[config.mk]
export PLATFORM = ihp-sg13g2
export DESIGN_NAME = bkg_pixel_src
export DESIGN_NICKNAME = d
export VERILOG_FILES = /design/src/rtl/bkg_pkg.sv /design/src/rtl/bkg_palette.sv /design/src/rtl/bkg_pixel_src.sv
export SDC_FILE = /design/constraint.sdc
export NUM_CORES = 2
export LEC_CHECK = 0
export BUFFER_PORTS_ARGS = -buffer_cell sg13g2_buf_2
export CAP_MARGIN = 20
export CORE_AREA = 22 22 669 672
export CTS_BUF_LIST = sg13g2_buf_8
export DETAILED_ROUTE_END_ITERATION = 7
export DIE_AREA = 0 0 691 694
export SYNTH_ARGS = -nofsm -noshare
export SYNTH_HDL_FRONTEND = slang
export SYNTH_HIERARCHICAL = 1
export SYNTH_SLANG_ARGS = --single-unit
[constraint.sdc]
create_clock -name clk -period 2 [get_ports clk]
set_input_delay 0.3 -clock clk [delete_from_list [all_inputs] [get_ports clk]]
set_output_delay 0.3 -clock clk [all_outputs]
set_load 0.02 [all_outputs]
[src/rtl/bkg_pkg.sv]
// Shared types and constants for the background pixel source: palette FSM
// states, the power-on palette and the nominal pipeline latency.
package bkg_pkg;

  typedef enum logic [0:0] {
    IDLE = 1'b0,
    PEND = 1'b1
  } pal_state_t;

  localparam int RAM_LAT_DEFAULT = 1;
  localparam int LAT             = RAM_LAT_DEFAULT + 2;

  function automatic logic [63:0][11:0] build_default_palette();
    logic [63:0][11:0] p;
    for (int i = 0; i < 64; i++) p[i] = 12'hFFF;
    p[0]  = 12'h000;
    p[1]  = 12'hFFF;
    p[2]  = 12'h630;
    p[3]  = 12'h911;
    p[39] = 12'h2A0;
    return p;
  endfunction

  localparam logic [63:0][11:0] DEFAULT_PALETTE = build_default_palette();

endpackage

[src/rtl/bkg_palette.sv]
// Double-buffered palette: software writes land in the shadow bank and a
// commit copies the whole shadow bank to the active bank at the next frame.
module bkg_palette
  import bkg_pkg::*;
#(
  parameter int                CODE_W      = 6,
  parameter int                RGB_W       = 12,
  parameter bit                TRANSP_EN   = 1'b1,
  parameter logic [CODE_W-1:0] TRANSP_CODE = '0
) (
  input  logic              clk,
  input  logic              rst_n,
  input  logic              wr_valid,
  output logic              wr_ready,
  input  logic [CODE_W-1:0] wr_idx,
  input  logic [RGB_W-1:0]  wr_rgb,
  input  logic              commit,
  input  logic              frame_start,
  output logic              pending,
  input  logic              rd_en,
  input  logic [CODE_W-1:0] rd_code,
  output logic [RGB_W-1:0]  rgb,
  output logic              opaque
);

  localparam int DEPTH = 1 << CODE_W;

  typedef logic [DEPTH-1:0][RGB_W-1:0] bank_t;

  function automatic bank_t init_bank();
    bank_t b;
    for (int i = 0; i < DEPTH; i++) begin
      b[i] = (i < 64) ? RGB_W'(DEFAULT_PALETTE[i[5:0]]) : RGB_W'(12'hFFF);
    end
    return b;
  endfunction

  localparam bank_t PAL_INIT = init_bank();

  pal_state_t state;
  bank_t      shadow;
  bank_t      active;

  assign wr_ready = (state == IDLE);
  assign pending  = (state == PEND);

  // A commit seen together with frame_start still waits for the next frame.
  // NOTE: sequential state always uses non-blocking assignments so every
  // flop samples pre-edge values regardless of statement order.
  always_ff @(posedge clk or negedge rst_n) begin
    if (!rst_n) begin
      state <= IDLE;
    end else begin
      case (state)
        IDLE:    if (commit) state <= PEND;
        PEND:    if (frame_start) state <= IDLE;
        default: state <= IDLE;
      endcase
    end
  end

  // NOTE: both banks carry a reset value, so they are built from flops; an
  // inferred RAM cannot be reset to a table and would not match this intent.
  always_ff @(posedge clk or negedge rst_n) begin
    if (!rst_n) begin
      shadow <= PAL_INIT;
      active <= PAL_INIT;
    end else begin
      if (wr_valid && wr_ready) shadow[wr_idx] <= wr_rgb;
      if (state == PEND && frame_start) active <= shadow;
    end
  end

  always_ff @(posedge clk or negedge rst_n) begin
    if (!rst_n) begin
      rgb    <= '0;
      opaque <= 1'b0;
    end else begin
      rgb    <= rd_en ? active[rd_code] : '0;
      opaque <= rd_en && !(TRANSP_EN && (rd_code == TRANSP_CODE));
    end
  end

endmodule

[src/rtl/bkg_pixel_src.sv]
// Background pixel source: scrolls the scan position into a background-RAM
// address and colours the returned code through the double-buffered palette.
module bkg_pixel_src
  import bkg_pkg::*;
#(
  parameter int                H_BITS      = 10,
  parameter int                V_BITS      = 10,
  parameter int                CODE_W      = 6,
  parameter int                RGB_W       = 12,
  parameter int                RAM_LAT     = 1,
  parameter bit                TRANSP_EN   = 1'b1,
  parameter logic [CODE_W-1:0] TRANSP_CODE = '0
) (
  input  logic                     clk,
  input  logic                     rst_n,
  input  logic [10:0]              x,
  input  logic [10:0]              y,
  input  logic                     video_on,
  input  logic                     frame_start,
  input  logic [H_BITS-1:0]        x_off,
  input  logic [V_BITS-1:0]        y_off,
  output logic [H_BITS+V_BITS-1:0] ram_addr,
  input  logic [CODE_W-1:0]        ram_code,
  input  logic                     pal_wr_valid,
  output logic                     pal_wr_ready,
  input  logic [CODE_W-1:0]        pal_wr_idx,
  input  logic [RGB_W-1:0]         pal_wr_rgb,
  input  logic                     pal_commit,
  output logic                     pal_pending,
  output logic [RGB_W-1:0]         rgb,
  output logic                     rgb_opaque
);

  // video_on must line up with ram_code, one stage ahead of the palette lookup.
  localparam int VID_DLY = LAT - 1 + (RAM_LAT - RAM_LAT_DEFAULT);

  logic [H_BITS-1:0]  x_off_q, xo, col;
  logic [V_BITS-1:0]  y_off_q, yo, row;
  logic [VID_DLY-1:0] vid_dly;

  // NOTE: every combinational output is assigned on every path, so no
  // latch can be inferred.
  always_comb begin
    xo  = frame_start ? x_off : x_off_q;
    yo  = frame_start ? y_off : y_off_q;
    col = x[H_BITS-1:0] + xo;
    row = y[V_BITS-1:0] + yo;
  end

  always_ff @(posedge clk or negedge rst_n) begin
    if (!rst_n) begin
      x_off_q  <= '0;
      y_off_q  <= '0;
      ram_addr <= '0;
    end else begin
      if (frame_start) begin
        x_off_q <= x_off;
        y_off_q <= y_off;
      end
      ram_addr <= {row, col};
    end
  end

  always_ff @(posedge clk or negedge rst_n) begin
    if (!rst_n) vid_dly <= '0;
    else        vid_dly <= {vid_dly[VID_DLY-2:0], video_on};
  end

  generate
    if (H_BITS < 11) begin : g_x_unused
      logic unused_x_hi;
      assign unused_x_hi = ^x[10:H_BITS];
    end
    if (V_BITS < 11) begin : g_y_unused
      logic unused_y_hi;
      assign unused_y_hi = ^y[10:V_BITS];
    end
  endgenerate

  bkg_palette #(
    .CODE_W      (CODE_W),
    .RGB_W       (RGB_W),
    .TRANSP_EN   (TRANSP_EN),
    .TRANSP_CODE (TRANSP_CODE)
  ) u_palette (
    .clk         (clk),
    .rst_n       (rst_n),
    .wr_valid    (pal_wr_valid),
    .wr_ready    (pal_wr_ready),
    .wr_idx      (pal_wr_idx),
    .wr_rgb      (pal_wr_rgb),
    .commit      (pal_commit),
    .frame_start (frame_start),
    .pending     (pal_pending),
    .rd_en       (vid_dly[VID_DLY-1]),
    .rd_code     (ram_code),
    .rgb         (rgb),
    .opaque      (rgb_opaque)
  );

endmodule

==> summary.md <==
| Metric | Value |
|---|---|
| CP endpoint kind | register |
| Synth unique cells | 41 |
| Synth top cells by count | dfrbpq_1 (1592), mux2_1 (849), nand2_1 (832), o21ai_1 (758), mux4_1 (209) |
| IO Count | ~110 |
| DR WL Metal3 | 112 mm |
| Worst path cell trace | dlygate4sd3_1 -> buf_2 -> mux2_2 -> or2_1 -> a221oi_1 -> or3_2 -> a21oi_2 -> a21o_1 -> o21ai_1 -> xnor2_1 -> dlygate4sd3_1 |
| ANT cells | 0 |
| Metal4 wire len | 2.83 mm |
| Footprint of the multi-input gates | approximately 39000 um2 |
| Iter 0 DRT Violations | between 1500 and 2000 |
| CTS buffer count | approximately 250 |
| DRC | 0 |
| Most numerous cell on the critical path | dlygate4sd3_1 |
| Max Slew Vio Count | 0 |
| Hold Path Class | input port to register |
| Post-Syn Area | approximately 120000 um2 |
| Dpl hpwl | about 180 mm |
| Crit path max-delay family | buffers and inverters |
| Wire length on Metal2 | 120 mm |
| Syn_nets | 5082 |
| Die Wd | 691 um |
| Sw Share | 0.166 |
| Max-capacitance violation count | 0 |
| Overall Power | roughly 74000 uW |
| Sink Count | 1592 |
| Vias in the first global route | approximately 44000 |
| Row cnt | 171 |
| Pint | 61800 uW |
| Clock Power Share | 0.234 |
| Share of layout cells above drive strength 1 | 0.112 |
| NetSw | 12300 uW |
| CP max-delay cell | dlygate4sd3_1 |
| Max-fanout violation count | 1 |
| # H-tree levels | 5 |
| Post-Route Skew | 0.0275 ns |
| Routed Wire Length | 235 mm |
| Final hold vios | 0 |
| DR pass1 iterations | 5 |
| Total number of vias | 41200 |
| CP max stage delay | 0.37 ns |
| Leakage | 18.6 uW |
| Number of port buffers | 104 |
| Failing checks | max-fanout violations |
| Synth warn | 4 |
| Outcome | finished with violations |
| Sequential area share after synthesis | 0.624 |
| Starting Density | 0.299 |
| CP arrival | 2.21 ns |
| Total congestion overflow | 0 |
| Fin nets | 6026 |
| Worst VDD drop | 0.0141 V |
| Max Used Layer | Metal5 |
| Yosys reg bits | 1592 |
| Area leader, netlist | dfrbpq_1 |
| Clock Tree Buf Depth | 4 |
| Root Buffer | buf_8 |
| PwrDens | approximately 550 nW/um2 |
| Post-route clock period utilization | 0.913 |
| Crit path time final | 1.83 ns |
| Cells after Synth | 5010 |
| Clock Pin Slew Worst Setup and Hold Paths | approximately 0.030 ns |
| Post-cts sizing count | 0 |
| WL/cell | roughly 39 um |
| Data required time at the worst endpoint | 2.38 ns |
| Fillcell total | 25900 |
| Skew-Pair Late Insertion Delay | approximately 0.5 ns |
| # setup viols final | 0 |
| Initial antenna violation count | 6 |
| Clock tree from TritonCTS | built |
| Critical Path Source Type | input port |
| Die Y | a little under 700 um |
| RSZ-0062 raised after global routing | false |
| Crit path buf inv count | 3 |
| Area Overhead vs Synth | 7.53% |
| Combinational Power Share | 0.089 |
| Sequential Area | between 70000 and 80000 um2 |
| Most instantiated library cell after synthesis | dfrbpq_1 |
| Detail Route Antenna Nets | 0 |
| Largest fanout on the critical path | 4 |
| Overall global routing resource usage | 0.0617 |
| Worst-Margin Slew | 0.508 ns |
| Normalized max-slew margin | 0.797 |
| Crit path kind | input port to register |
| Largest net degree at the start of global routing | 17 |
| Core area | 418000 um2 |
| Taps Inserted | 0 |
| Ys flop type | dfrbpq_1 |
| Mapped Avg Cell Area | 24.9 um2 |
| Post-Route Utilization | 0.321 |
| First-pass GRT wire length | roughly 350 mm |
| Full die area | 480000 um2 |
| DR vias/cell | 6.90 |
| Gp weighted congestion | about 0.48 |
| Synth area leaders | dfrbpq_1 (62%), mux2_1 (12%), mux4_1 (6.4%) |
| Fmax | between 500 and 600 MHz |
| Sequential share of power | 0.677 |
| Synth top area share | 0.624 |
-- per-layer routing --
layer | vias to the layer above | track usage
Metal3 | 401 | 0.108
Metal5 | - | 0
Metal2 | 19800 | 0.140
Metal1 | 20900 | -
Metal4 | 10 | 0.000551
-- what timing repair did --
| action | CTS | global route |
|---|---|---|
| hold buffers | 48 | 0 |
| endpoints found under the hold margin | 42 | 0 |
| setup buffers | 0 | 0 |
-- state kept, by name, summed over array words and instances (netlist names), 2 cells and up --
signal            cells
ram_addr             20
u_palette/active    768
u_palette/rgb        12
u_palette/shadow    768
vid_dly               2
x_off_q              10
y_off_q              10
-- final timing paths --
check	start	to	slack, ns	cells past startpoint
max in group asynchronous	rst_n	u_palette/active[87]	1.05	5
hold / removal	pal_wr_rgb[8]	u_palette/shadow[56]	0.08	2
hold reg to reg	vid_dly[0]	vid_dly[1]	0.19	0
min in group asynchronous	rst_n	u_palette/shadow[38]	0.30	3
setup reg to reg	x_off_q[0]	ram_addr[6]	0.26	9
setup / recovery	y_off[1]	ram_addr[16]	0.17	11
-- cell usage in the layout, fill, tap and decap left out, drive strengths merged, types with 44 or more instances in the layout --
| cell | synthesis | final |
|---|---|---|
| nor2 | 44 | 44 |
| o21ai | 758 | 758 |
| dlygate4sd3 | 0 | 48 |
| dfrbpq | 1592 | 1592 |
| mux2 | 859 | 859 |
| nand2 | 838 | 838 |
| inv | 46 | 48 |
| buf | 461 | 1363 |
| mux4 | 209 | 209 |
-- cell families after synthesis --
| kind of cell | Yosys count | synth area share |
|---|---|---|
| AO/OA/AOI/OAI | 823 | 0.0610 |
| XOR/XNOR | 34 | 0.00395 |
| buffers and inverters | 507 | 0.0624 |
| flip-flops | 1592 | 0.624 |
| multiplexers | 1068 | 0.189 |
| AND/OR/NAND/NOR | 986 | 0.0599 |
-- cell type report --
class | instances | area share
inverters | 46 | 0.00193
repair buffers | 1154 | 0.0808
flip-flops and latches | 1592 | 0.580
multi-input cells | 2911 | 0.291
clock buffers | 257 | 0.0451
clock inverters | 2 | 0.000189
-- power groups by stage --
stage	combinational [uW]	sequential, uW	clock (uW)
6_report	6560	50200	17400
5_1_grt	7100	50500	18600
4_1_cts	6570	50300	17500
3_5_place_dp	6460	50700	0
3_3_place_gp	6310	50600	0
2_1_floorplan	4560	50100	0
-- metrics by stage --
| step | std cells | TNS [ns] | hold slack, ns | worst slack, ns | area [um2] |
|---|---|---|---|---|---|
| 2_1_floorplan | 5010 | 0 | 0.184 | 0.528 | 125000 |
| 3_3_place_gp | 5655 | -0.356 | 0.185 | -0.127 | 127000 |
| 3_5_place_dp | 5655 | -0.268 | 0.184 | -0.0966 | 127000 |
| 4_1_cts | 5962 | 0 | 0.00193 | 0.280 | 134000 |
| 5_1_grt | 5962 | 0 | 0.00161 | 0.174 | 134000 |
| 6_report | 5962 | 0 | 0.0817 | 0.174 | 134000 |
Power figures use the tool's default switching activity.
